### src/rtl/farm_sensor_req.sv
// farm_sensor_req
//   Producer side of the traffic-light controller's farm-road sensor input.
//   The raw loop-detector level is synchronized, debounced and turned into
//   arrival pulses. These drive a small IDLE/REQ/SERVE machine that holds a
//   registered request until the controller shows farm green, then re-arms.
//   Also reports wait-time urgency and malformed light codes.
//
// Parameters
//   DEBOUNCE_CYCLES  enabled samples needed to flip the debounced level (1..7)
//   CNT_W            width of the pending-vehicle counter
//   MAX_WAIT         enabled cycles in REQ before urgent asserts (1..31)
//
// Ports
//   clk           clock
//   rst_n         synchronous active-low reset
//   ena           enable; when low all state except the synchronizer freezes
//   loop_raw      asynchronous loop-detector level, 1 = vehicle present
//   light_farm    one-hot farm light: 100 red, 010 yellow, 001 green
//   req_c         registered vehicle request (controller input C)
//   veh_count     arrivals pending service, saturating
//   urgent        request has waited at least MAX_WAIT enabled cycles
//   light_err     sticky: a non-one-hot light_farm value was sampled
//   sensor_stuck  debounced level high for 63 enabled cycles
//
// Build option
//   FARM_REQ_STUCK_EN  enables the stuck-sensor counter; otherwise
//                      sensor_stuck is tied low.

module farm_sensor_req #(
  parameter int DEBOUNCE_CYCLES = 4,
  parameter int CNT_W           = 4,
  parameter int MAX_WAIT        = 13
) (
  input  logic             clk,
  input  logic             rst_n,
  input  logic             ena,
  input  logic             loop_raw,
  input  logic [2:0]       light_farm,
  output logic             req_c,
  output logic [CNT_W-1:0] veh_count,
  output logic             urgent,
  output logic             light_err,
  output logic             sensor_stuck
);

  typedef enum logic [1:0] {
    ST_IDLE  = 2'd0,
    ST_REQ   = 2'd1,
    ST_SERVE = 2'd2
  } state_t;

  localparam logic [2:0]       DC_LAST    = 3'(DEBOUNCE_CYCLES - 1);
  localparam logic [4:0]       MAX_WAIT_C = 5'(MAX_WAIT);
  localparam logic [4:0]       WAIT_SAT   = 5'h1f;
  localparam logic [CNT_W-1:0] CNT_SAT    = '1;

  // ---------------------------------------------------------------------
  // Two-flop synchronizer; runs every cycle so the sampled level is never
  // stale when ena comes back.
  // ---------------------------------------------------------------------
  logic s1, s2;

  always_ff @(posedge clk) begin
    if (!rst_n) begin
      s1 <= 1'b0;
      s2 <= 1'b0;
    end else begin
      s1 <= loop_raw;
      s2 <= s1;
    end
  end

  // ---------------------------------------------------------------------
  // Debouncer: dc counts consecutive enabled samples that disagree with db.
  // The toggle fires on the sample where the old dc already equals
  // DEBOUNCE_CYCLES-1, i.e. the DEBOUNCE_CYCLES-th disagreeing sample.
  // ---------------------------------------------------------------------
  logic       db;
  logic [2:0] dc;
  logic       db_toggle;
  logic       db_rise;
  logic       db_fall;

  assign db_toggle = ena && (s2 != db) && (dc == DC_LAST);
  assign db_rise   = db_toggle && !db;
  assign db_fall   = db_toggle &&  db;

  always_ff @(posedge clk) begin
    if (!rst_n) begin
      db <= 1'b0;
      dc <= 3'd0;
    end else if (ena) begin
      if (s2 != db) begin
        if (dc == DC_LAST) begin
          db <= ~db;
          dc <= 3'd0;
        end else begin
          dc <= dc + 3'd1;
        end
      end else begin
        dc <= 3'd0;
      end
    end
  end

  // Arrival pulse is registered so the FSM and counter react one enabled
  // edge after db rises. It holds through ena=0 and is consumed on the next
  // enabled edge.
  logic arr;

  always_ff @(posedge clk) begin
    if (!rst_n)   arr <= 1'b0;
    else if (ena) arr <= db_rise;
  end

  // ---------------------------------------------------------------------
  // Light decode. Anything other than a clean one-hot code is an error and
  // never counts as green.
  // ---------------------------------------------------------------------
  logic onehot;
  logic green;

  assign onehot = (light_farm == 3'b100) || (light_farm == 3'b010) ||
                  (light_farm == 3'b001);
  assign green  = (light_farm == 3'b001);

  // ---------------------------------------------------------------------
  // Request FSM
  // ---------------------------------------------------------------------
  state_t           state, state_nx;
  logic [CNT_W-1:0] cnt_nx;
  logic [4:0]       wait_q, wait_nx;
  logic             urgent_nx;
  logic             serve_entry;

  always_ff @(posedge clk) begin
    if (!rst_n) state <= ST_IDLE;
    else        state <= state_nx;
  end

  always_comb begin
    state_nx = state;
    if (ena) begin
      case (state)
        ST_IDLE:  if (arr)    state_nx = ST_REQ;
        ST_REQ:   if (green)  state_nx = ST_SERVE;
        ST_SERVE: if (!green) state_nx = (veh_count != '0) ? ST_REQ : ST_IDLE;
        default:              state_nx = ST_IDLE;
      endcase
    end
  end

  assign serve_entry = (state == ST_REQ) && (state_nx == ST_SERVE);

  // Vehicle counter: service clears the backlog, but an arrival landing on
  // the same edge is kept as the next pending vehicle.
  always_comb begin
    cnt_nx = veh_count;
    if (ena) begin
      if (serve_entry)
        cnt_nx = arr ? CNT_W'(1) : '0;
      else if (arr && (veh_count != CNT_SAT))
        cnt_nx = veh_count + CNT_W'(1);
    end
  end

  // Wait counter only advances while staying in REQ; any entry into or
  // exit from REQ restarts it at zero.
  always_comb begin
    wait_nx = wait_q;
    if (ena) begin
      if ((state == ST_REQ) && (state_nx == ST_REQ))
        wait_nx = (wait_q == WAIT_SAT) ? wait_q : wait_q + 5'd1;
      else
        wait_nx = 5'd0;
    end
  end

  // Computed from next-state values so urgent lines up with req_c.
  assign urgent_nx = (state_nx == ST_REQ) && (wait_nx >= MAX_WAIT_C);

  always_ff @(posedge clk) begin
    if (!rst_n) begin
      req_c     <= 1'b0;
      veh_count <= '0;
      wait_q    <= 5'd0;
      urgent    <= 1'b0;
      light_err <= 1'b0;
    end else if (ena) begin
      req_c     <= (state_nx == ST_REQ);
      veh_count <= cnt_nx;
      wait_q    <= wait_nx;
      urgent    <= urgent_nx;
      if (!onehot) light_err <= 1'b1;
    end
  end

  // ---------------------------------------------------------------------
  // Stuck-sensor detector
  // ---------------------------------------------------------------------
`ifdef FARM_REQ_STUCK_EN
  logic [5:0] stuck_cnt;

  always_ff @(posedge clk) begin
    if (!rst_n) begin
      stuck_cnt    <= 6'd0;
      sensor_stuck <= 1'b0;
    end else if (ena) begin
      if (db_fall) begin
        stuck_cnt    <= 6'd0;
        sensor_stuck <= 1'b0;
      end else if (db) begin
        if (stuck_cnt != 6'd63) stuck_cnt <= stuck_cnt + 6'd1;
        if (stuck_cnt >= 6'd62) sensor_stuck <= 1'b1;
      end else begin
        stuck_cnt <= 6'd0;
      end
    end
  end
`else
  assign sensor_stuck = 1'b0;
`endif

endmodule
### config.mk
export PLATFORM = ihp-sg13g2
export DESIGN_NAME = farm_sensor_req
export DESIGN_NICKNAME = d
export VERILOG_FILES = /design/src/rtl/farm_sensor_req.sv
export SDC_FILE = /design/constraint.sdc
export NUM_CORES = 1
export LEC_CHECK = 0
export ABC_AREA = 1
export BUFFER_PORTS_ARGS = -buffer_cell sg13g2_buf_2
export CORE_MARGIN = 18
export CORE_UTILIZATION = 50
export DETAILED_ROUTE_END_ITERATION = 10
export PLACE_DENSITY_LB_ADDON = 0.15
export SLEW_MARGIN = 20
export SYNTH_ARGS = -nofsm -noshare
export SYNTH_HDL_FRONTEND = slang
export SYNTH_SLANG_ARGS = --single-unit
export TNS_END_PERCENT = 5
### constraint.sdc
create_clock -name clk -period 1 [get_ports clk]
set_input_delay 0.15 -clock clk [delete_from_list [all_inputs] [get_ports clk]]
set_output_delay 0.15 -clock clk [all_outputs]
set_load 0.005 [all_outputs]
==> summary.md, run 1 <==
| Metric | Value |
|---|---|
| Status | finished, violations left |
| Failing checks | negative setup slack |
| Sequential-to-total area share from yosys stat | 0.490 |
| Setup-failing EPs final | 7 |
| First-pass GRT wire length | ~6.8 mm |
| Well Taps | 0 |
| Final hold vios | 0 |
| Fin crit share | 1.24 |
| 1st-pass router iterations | 4 |
| Drt drc | 0 |
| Post-DP HPWL | 3.10 mm |
| H-tree depth | 2 |
| Peak supply drop | 0.00545 V |
| Top-count cell post-synth | dfrbpq_1 |
| Fin crit period | around 1.2 ns |
| Cell taking the most area after synthesis | dfrbpq_1 |
| Placed Cells | 213 |
| Antenna violations before repair | 0 |
| Initial Util | 0.540 |
| CP arrival | 1.32 ns |
| Die height | 101 µm |
| CTS root buf | buf_2 |
| CP endpoint kind | register |
| Final net count | 230 |
| Post-synthesis cell area | about 2100 µm² |
| DP Worst Slack | -0.178 ns |
| Routed Antenna Nets | 0 |
| Pwr per Cell Area | 570 nW/µm² |
| Synth Warn # | 1 |
| WL final | 3.90 mm |
| RSZ-0062 raised after global routing | true |
| Slew margin rel. | 0.928 |
| Core area | about 3900 µm² |
| Vias in the first global route | 1203 |
| Fin Clk Skew | 0.00690 ns |
| Synth unique cells | 24 |
| Ports | 15 |
| Area share of the largest cell type after synthesis | 0.490 |
| Area grow syn2layout | 31.1% |
| Complex-gate fraction of the synthesized area | 0.126 |
| Vias | around 1100 |
| Rows | 16 |
| Worst hold path class | input port to register |
| GRT Util Overall | 0.0629 |
| Top_reg_cell synth | dfrbpq_1 |
| Post-synthesis mux area share | 0 |
| Largest net degree at the start of global routing | 9 |
| Post-synthesis simple-gate area fraction | 0.290 |
| GPL Wtd Cong | ~0.46 |
| Crit-path max FO | 3 |
| Clock buffer depth | 2 |
| Mapped Cells | 145 |
| GRT overflow | 0 |
| Main combinational cell family by area after synthesis | simple AND/OR/NAND/NOR gates |
| Kind of critical path | register to register |
| Leakage power | 82.6 nW |
| Antenna diodes | 0 |
| # port buffers | 13 |
| Worst slew pin tran | 0.181 ns |
| XOR/XNOR Fraction of Synth Area | 0.0207 |
| Count of final max-slew check failures | 0 |
| Worst Hold Slack | 0.101 ns |
| Max-fanout violation count | 0 |
| Setup ws final | -0.241 ns |
| Top cells by area, synth | dfrbpq_1 49%, nor2_1 6.6%, a21oi_1 6.5% |
| CTS Sinks | 21 |
| Skew-Pair Late Insertion Delay | 0.19 ns |
| Clock-pin slew on the worst setup and hold paths | roughly 0.070 ns |
| Startpoint class of the critical path | register |
| Avg Cell Area, Syn | 14.5 µm² |
| Drt wl/cell | 17.4 µm |
| Clock buffer count from CTS | 5 |
| # fillers | around 200 |
| Share of cells above drive strength 1 | 0.228 |
| DR vias/cell | 5.04 |
| Synth cell count leaders | 21 x dfrbpq_1, 19 x nor2_1, 18 x nand2_1 |
| Total power | 1.57 mW |
| Die area | 10200 µm² |
| Sequential standard cell area | roughly 1000 µm² |
| First DRT Iteration DRCs | 38 |
| Multi-input gate area | around 960 µm² |
| CTS tree | done |
| Fmax | slightly above 0.8 GHz |
| CTS hold repair buffers | 0 |
| Layout Cells excl Fill | around 220 |
| Die width | 101 µm |
| Required @ worst endpoint | about 1.1 ns |
| Post-synthesis register bit count | 21 |
| Fin Setup TNS | -0.751 ns |
| Max Cap Violations | 0 |
[report_power, final]
part | switching [mW] | internal (mW)
combinational | 0.0706 | 0.0479
sequential | 0.00554 | 1.14
clock | 0.190 | 0.109
[critical path: stages, from the launching register on]
cell and delay (ns):
dfrbpq_2 0.21, buf_1 0.07, inv_2 0.03, nand2_2 0.05, nand3_1 0.05, nand2_2 0.06
nand2_2 0.04, nand4_1 0.13, buf_1 0.11, nand2_2 0.04, nand2_2 0.06, nor2_2 0.06
nand2_2 0.05, nand2_2 0.03, nand2_2 0.05, a21oi_2 0.05
[cell families after synthesis]
| logic type | after synthesis |
|---|---|
| AND/OR/NAND/NOR | 71 |
| AO/OA/AOI/OAI | 27 |
| flip-flops | 21 |
| buffers and inverters | 21 |
| XOR/XNOR | 3 |
| other | 2 |
[per-stage QoR]
step | cell area [µm²] | utilization
after floorplan | 2250 | -
after global placement | 2620 | 0.674
after detailed placement | 2620 | 0.674
after CTS | 2710 | 0.695
after global routing | 2750 | 0.708
final | 2750 | 0.708
[final timing paths]
| kind | startpoint | end | slack (ns) | cells after the start |
|---|---|---|---|---|
| worst max register to register | state[1]$_SDFF_PN0_ | urgent$_SDFFE_PN0P_ | -0.24 | 15 |
| worst max-delay path | state[1]$_SDFF_PN0_ | urgent$_SDFFE_PN0P_ | -0.24 | 15 |
| worst min register to register | s1$_SDFF_PN0_ | s2$_SDFF_PN0_ | 0.27 | 2 |
| worst min-delay path | loop_raw | s1$_SDFF_PN0_ | 0.10 | 3 |
[repair_timing]
action / 4_1_cts / 5_1_grt
endpoints found under the setup margin: 7 / 7
pin swaps: 3 / 2
gates resized for setup: 3 / 9
endpoints found under the hold margin: 0 / 0
setup buffers: 1 / 2
[cell type report]
cell class,count,area share
tie,22,0.0580
clock inverter,3,0.00593
multi-input combinational,101,0.347
sequential,21,0.375
timing repair buffer,55,0.162
clock buffer,5,0.0165
inverter,17,0.0349
[cell usage in the layout, fill, tap and decap left out, types with 5 or more instances in the layout]
master and instances:
nor3_1 6, inv_1 18, o21ai_1 7, nand2_2 10
tiehi 21, nor2_1 15, dfrbpq_1 19, buf_2 22
buf_1 37, nand3_1 5, nor2_2 9, a21oi_1 15
nand2_1 15
[flip-flops by register name (all words and copies together) (netlist names), 2 cells and up]
| name | cells |
|---|---|
| dc | 3 |
| wait_q | 5 |
| state | 2 |
| veh_count | 4 |
[metal layers]
metal / up-vias / wire, µm / global-route usage
Metal3: 40 / 1370 / 0.0821
Metal5: - / 0 / 0
Metal2: 475 / 2280 / 0.172
Metal1: 615 / - / -
Metal4: 0 / 237 / 0.00990
(Power assumes the default switching activity.)
==> run 2: changes to the inputs <==
- ABC_AREA: 1 -> default
==> run 2 against run 1 <==
The flow now finishes without violations. Flip-flop and latch count unchanged. Hold slack got worse by 0.0029 ns. Synthesized cell count decreased by 14%. Die area shrank 4.1%. Clock power down 3%. Area after synthesis fell by 6.4%. Clock-buffer cell count unchanged. Wire length is 21% lower. Sequential share of layout area is 6.6 points higher. Clock skew hardly changed. Non-clock buffer count shrank 33. Core utilization decreased by 8.8 points. Critical path type unchanged. Largest power group unchanged.
==> summary.md, run 2 <==
| Metric | Value |
|---|---|
| GRT overflow | 0 |
| Area grow syn2layout | 18.9% |
| Synth unique cells | 28 |
| Clock buffer depth | 2 |
| Post-DP HPWL | 2.45 mm |
| CTS root buf | buf_2 |
| Leakage power | 93.5 nW |
| CP most frequent cell | a221oi_1 |
| Total power | 1.50 mW |
| Worst Min Path Start | loop_raw |
| Antenna violations before repair | 0 |
| Metal4 WL post-DR | around 56 µm |
| Post-synthesis cell area | 1960 µm² |
| Drt drc | 0 |
| Kind of critical path | register to register |
| R2R depth | 5 |
| Rows | 16 |
| Die width | 98.7 µm |
| Final hold vios | 0 |
| Count of final max-slew check failures | 0 |
| Layout Cells excl Fill | approximately 170 |
| Largest net degree at the start of global routing | 9 |
| Initial Util | 0.521 |
| CTS Sinks | 21 |
| Fin crit share | 0.939 |
| Startpoint class of the critical path | register |
| Die height | 98.7 µm |
| Fin Clk Skew | 0.00679 ns |
| Crit-path max FO | 5 |
| Vias in the first global route | 934 |
| Reg2reg end | urgent$_SDFFE_PN0P_ |
| Peak supply drop | between 0.004 and 0.005 V |
| Die area | 9740 µm² |
| Vias | 934 |
| First-pass GRT wire length | 5.26 mm |
| Mapped Cells | 124 |
| Hold depth | 2 |
| Pwr per Cell Area | 641 nW/µm² |
| Required @ worst endpoint | 1.06 ns |
| CP arrival | 1.00 ns |
| WL final | 3.09 mm |
| Share of cells above drive strength 1 | 0.135 |
| Largest register FFs | 5 |
| CP endpoint kind | register |
| Slew margin rel. | 0.924 |
| CP top delay family | compound AO/OA/AOI/OAI gates |
| Top-count cell post-synth | dfrbpq_1 |
| DR vias/cell | 5.46 |
| Sequential-to-total area share from yosys stat | 0.524 |
| Max Cap Violations | 0 |
| Routed wl Metal3 | ~1.3 mm |
| Fin Setup TNS | 0 ns |
| 1st-pass router iterations | 4 |
| Area share of the largest cell type after synthesis | 0.524 |
| Top_reg_cell synth | dfrbpq_1 |
| R2R setup slack | 0.06 ns |
| Cell taking the most area after synthesis | dfrbpq_1 |
| Max-fanout violation count | 0 |
| GRT Util Overall | 0.0511 |
| Clock buffer count from CTS | 5 |
| CTS tree | done |
| CP Buf/Inv Count | 0 |
| Hold Path End | s1$_SDFF_PN0_ |
| Setup-failing EPs final | 0 |
| RSZ-0062 raised after global routing | false |
| Max Used Layer | Metal4 |
| H-tree depth | 2 |
| Synth Warn # | 1 |
| Core area | 3770 µm² |
| Ports | 15 |
| First DRT Iteration DRCs | 59 |
| Fin util | 0.619 |
| Largest regs | wait_q: 5 flops, veh_count: 4 flops, dc: 3 flops |
| Setup Buffers After CTS | 0 |
| Routed Antenna Nets | 0 |
| Top cells by area, synth | dfrbpq_1 52%, o21ai_1 6.5%, a21oi_1 6.0% |
| Crit path max-delay cell type | dfrbpq_1 |
| Drt wl/cell | 18.1 µm |
| # port buffers | 13 |
| Well Taps | 0 |
| Most flops, register | wait_q |
| Skew-Pair Late Insertion Delay | 0.20 ns |
| Commonest non-fill, non-tap cell in the layout | tiehi |
| Post-synthesis register bit count | 21 |
| CP Cell Sequence | nand2_1, a221oi_1, a21o_1, o21ai_1, a221oi_1 |
| Fin crit period | 0.939 ns |
| Worst hold path class | input port to register |
| Antenna diodes | 0 |
| Crit Reg-Reg Startpoint | wait_q[1]$_SDFFE_PN0P_ |
| Placed Cells | 163 |
| Wire length on Metal2 | 1.74 mm |
| GPL Wtd Cong | 0.473 |
| Final net count | 177 |
| Fmax | about 1.1 GHz |
| Most frequent cells in the layout | 21 x tiehi, 20 x dfrbpq_1, 19 x buf_2 |
| Worst slew pin tran | about 0.19 ns |
| CP max stage delay | 0.24 ns |
| Clock-pin slew on the worst setup and hold paths | ~0.070 ns |
| Avg Cell Area, Syn | 15.8 µm² |
| # fillers | 221 |
| Synth cell count leaders | 21 x dfrbpq_1, 14 x o21ai_1, 13 x a21oi_1 |
| Status | complete, no violations |
[run 2: changes by cell type in the layout (fill, tap and decap cells not counted), sizes merged, moves of 2 or more]
cell    before  now
o21ai        7   14
inv         20   13
nor2        24   12
and4         0    2
a21oi       17   13
nand2       25   10
xnor2        3    1
and2         0    5
nor3         8    6
a221oi       0    4
buf         60   27
[run 2: per-layer routing]
metal / vias up / track usage
Metal4: 0 / 0
Metal5: - / 0
Metal1: 517 / -
Metal3: 10 / 0.0786
Metal2: 407 / 0.132
[run 2: area by class of cell]
| type | count | area [µm²] | area share |
|---|---|---|---|
| clock inverters | 3 | 16.3 | 0.00699 |
| tie cells | 22 | 160 | 0.0683 |
| inverters | 10 | 54.4 | 0.0233 |
| repair buffers | 22 | 185 | 0.0792 |
| flip-flops and latches | 21 | 1030 | 0.441 |
| clock buffers | 5 | 45.4 | 0.0194 |
| multi-input cells | 88 | 846 | 0.362 |
[run 2: cell families (layout without fill, tap and decap cells)]
logic type             count (synthesis)  in the layout  share of synthesized area
AO/OA/AOI/OAI                         35             35                      0.178
XOR/XNOR                               2              2                     0.0148
buffers and inverters                 13             40                     0.0388
flip-flops                            21             21                      0.524
multiplexers                           1              1                    0.00923
other                                  2             22                    0.00739
AND/OR/NAND/NOR                       50             50                      0.228
[run 2: stage by stage]
step	area (µm²)	hold slack, ns	setup WS, ns
finish	2340	0.0985	0.0605
global route	2340	0.0688	0.00408
CTS	2340	0.0905	0.0409
detailed placement	2270	0.260	0.0408
global placement	2270	0.250	0.0849
floorplan	2110	0.237	0.141
[run 2: how the worst max path moves through the flow]
stage / slack (ns) / start / depth (start not counted) / to
2_1_floorplan: 0.14 / wait_q[0]$_SDFFE_PN0P_ / 5 / urgent$_SDFFE_PN0P_
3_3_place_gp: 0.08 / ena / 6 / urgent$_SDFFE_PN0P_
3_5_place_dp: 0.04 / light_farm[1] / 5 / veh_count[0]$_SDFFE_PN0P_
4_1_cts: 0.04 / wait_q[0]$_SDFFE_PN0P_ / 5 / urgent$_SDFFE_PN0P_
5_1_grt: 0.004 / veh_count[0]$_SDFFE_PN0P_ / 5 / state[0]$_SDFF_PN0_
6_report: 0.06 / wait_q[1]$_SDFFE_PN0P_ / 5 / urgent$_SDFFE_PN0P_
[run 2: repair_timing]
item / in CTS / in global routing
setup endpoints to repair: 0 / 1
hold buffers: 0 / 0
resized for setup: 0 / 1
[run 2: worst register-to-register path: stages (launching register included)]
cell and delay (ns):
dfrbpq_1 0.24, nand2_1 0.08, a221oi_1 0.18, a21o_1 0.15, o21ai_1 0.05, a221oi_1 0.12
[run 2: power breakdown]
group	internal [mW]	switching, mW
clock	0.109	0.182
combinational	0.0239	0.0416
sequential	1.14	0.00320
==> run 3: changes to the inputs <==
- clock period: 1 -> 0.8 ns (I/O delays scaled with it)
==> run 3 against run 2 <==
The flow now finishes with violations (negative setup slack). Total power grew 27%. Worst setup slack worse by 0.18 ns. Hold slack got worse by 0.029 ns. Critical endpoint unchanged. Largest cell class unchanged. Highest routed layer unchanged.
==> summary.md, run 3 (synthesized netlist as in run 2, its figures left out) <==
| Metric | Value |
|---|---|
| Status | finished, violations left |
| Failing checks | negative setup slack |
| RSZ-0062 raised after global routing | true |
| Rows | 16 |
| Final net count | around 200 |
| Final hold vios | 0 |
| Clock buffer count from CTS | 5 |
| Placed inst area | about 2500 µm² |
| Required @ worst endpoint | 0.86 ns |
| CTS tree | done |
| Pwr per Cell Area | 738 nW/µm² |
| Crit Reg-Reg Startpoint | wait_q[1]$_SDFFE_PN0P_ |
| Die width | 98.7 µm |
| 1st-pass router iterations | 4 |
| Routed Antenna Nets | 0 |
| Clock-pin slew on the worst setup and hold paths | 0.07 ns |
| Share of cells above drive strength 1 | 0.178 |
| First DRT Iteration DRCs | 94 |
| Die area | 9740 µm² |
| Post-DP HPWL | between 2 and 3 mm |
| Fmax | 1.09 GHz |
| Ports | 15 |
| Area grow syn2layout | 30.8% |
| # port buffers | 13 |
| Vias | around 1000 |
| Placed Cells | between 150 and 200 |
| Fin crit period | 0.916 ns |
| Peak supply drop | 0.00639 V |
| Startpoint class of the critical path | register |
| Drt drc | 0 |
| Initial Util | 0.521 |
| Vias in the first global route | 1089 |
| Fin crit share | 1.15 |
| Largest regs | wait_q: 5 flops, veh_count: 4 flops, dc: 3 flops |
| Slew margin rel. | 0.928 |
| Crit path max-delay cell type | dfrbpq_2 |
| Wire length on Metal2 | about 1.9 mm |
| First-pass GRT wire length | just over 6 mm |
| Post-route cell area | 2570 µm² |
| H-tree depth | 2 |
| Setup-failing EPs final | 11 |
| WL final | 3.51 mm |
| Max-fanout violation count | 0 |
| Setup ws final | -0.116 ns |
| GRT Util Overall | 0.0585 |
| CTS Sinks | 21 |
| Skew-Pair Late Insertion Delay | 0.20 ns |
| DR vias/cell | 5.19 |
| Die height | slightly below 100 µm |
| Drt wl/cell | 17.8 µm |
| GPL Wtd Cong | approximately 0.47 |
| Crit-path max FO | 5 |
| CP max stage delay | about 0.21 ns |
| Critical path startpoint | wait_q[1]$_SDFFE_PN0P_ |
| Metal4 WL post-DR | 133 µm |
| CTS root buf | buf_2 |
| Kind of critical path | register to register |
| Worst Min Path Start | loop_raw |
| Commonest non-fill, non-tap cell in the layout | buf_1 |
| GRT overflow | 0 |
| Leakage power | 84.1 nW |
| Max Cap Violations | 0 |
| Well Taps | 0 |
| Layout Cells excl Fill | 197 |
| CP arrival | 0.97 ns |
| Core area | 3770 µm² |
| Fin Clk Skew | 0.00717 ns |
| Most flops, register | wait_q |
| Most frequent cells in the layout | 28 x buf_1, 24 x buf_2, 21 x tiehi |
| # fillers | 199 |
| CP Cell Sequence | and4_1, a221oi_1, a21o_1, o21ai_1, a221oi_1 |
| Routed wl Metal3 | 1.46 mm |
| Largest register FFs | 5 |
| Antenna diodes | 0 |
| CP most frequent cell | a221oi_1 |
| Clock buffer depth | 2 |
| Max Used Layer | Metal4 |
| Worst slew pin tran | ~0.18 ns |
| CTS hold repair buffers | 0 |
| Antenna violations before repair | 0 |
| Largest net degree at the start of global routing | 8 |
| Worst hold path class | input port to register |
| Count of final max-slew check failures | 0 |
| CP endpoint kind | register |
[run 3: final timing paths]
| check | endpoint | cells past startpoint | slack [ns] |
|---|---|---|---|
| max reg2reg | urgent$_SDFFE_PN0P_ | 5 | -0.12 |
| min | s1$_SDFF_PN0_ | 2 | 0.07 |
| max | urgent$_SDFFE_PN0P_ | 5 | -0.12 |
| min reg2reg | s2$_SDFF_PN0_ | 1 | 0.27 |
[run 3: where the power goes]
group          switching [mW]  total (mW)  internal, mW
registers             0.00439        1.43          1.42
logic                  0.0579       0.100        0.0424
clock network           0.236       0.372         0.136
[run 3: layout make-up]
class / instances / area [µm²] / share of cell area
Clock buffer: 5 / 45.4 / 0.0176
Clock inverter: 3 / 16.3 / 0.00635
Inverter: 10 / 54.4 / 0.0212
Multi-Input combinational cell: 88 / 860 / 0.335
Sequential cell: 21 / 1040 / 0.403
Tie cell: 22 / 160 / 0.0621
Timing Repair Buffer: 48 / 399 / 0.155
[run 3: stage by stage]
step                worst slack (ns)  hold slack, ns  utilization  power [mW]  setup TNS [ns]
CTS                           -0.122          0.0572        0.678        1.91          -0.495
floorplan                    -0.0348           0.207            -        1.50         -0.0348
global placement             -0.0672           0.253        0.659        1.55          -0.433
global route                  -0.207          0.0404        0.681        1.97           -1.21
detailed placement            -0.104           0.255        0.659        1.55          -0.774
finish                        -0.116          0.0697        0.681        1.90          -0.444
[run 3: worst max-delay path, delay by kind of cell, from the launching register on]
family	cells	cell delay (ns)
AND/OR/NAND/NOR	1	0.09
AO/OA/AOI/OAI	4	0.47
flip-flops	1	0.21
[run 3: timing repair]
action,CTS,global route
setup buffers,0,0
pin swaps,6,1
endpoints found under the setup margin,13,15
resized for setup,3,4
[run 3: routing by layer]
metal   vias up  GRT usage
Metal2      435      0.150
Metal5        -          0
Metal4        0          0
Metal1      569          -
Metal3       18     0.0913
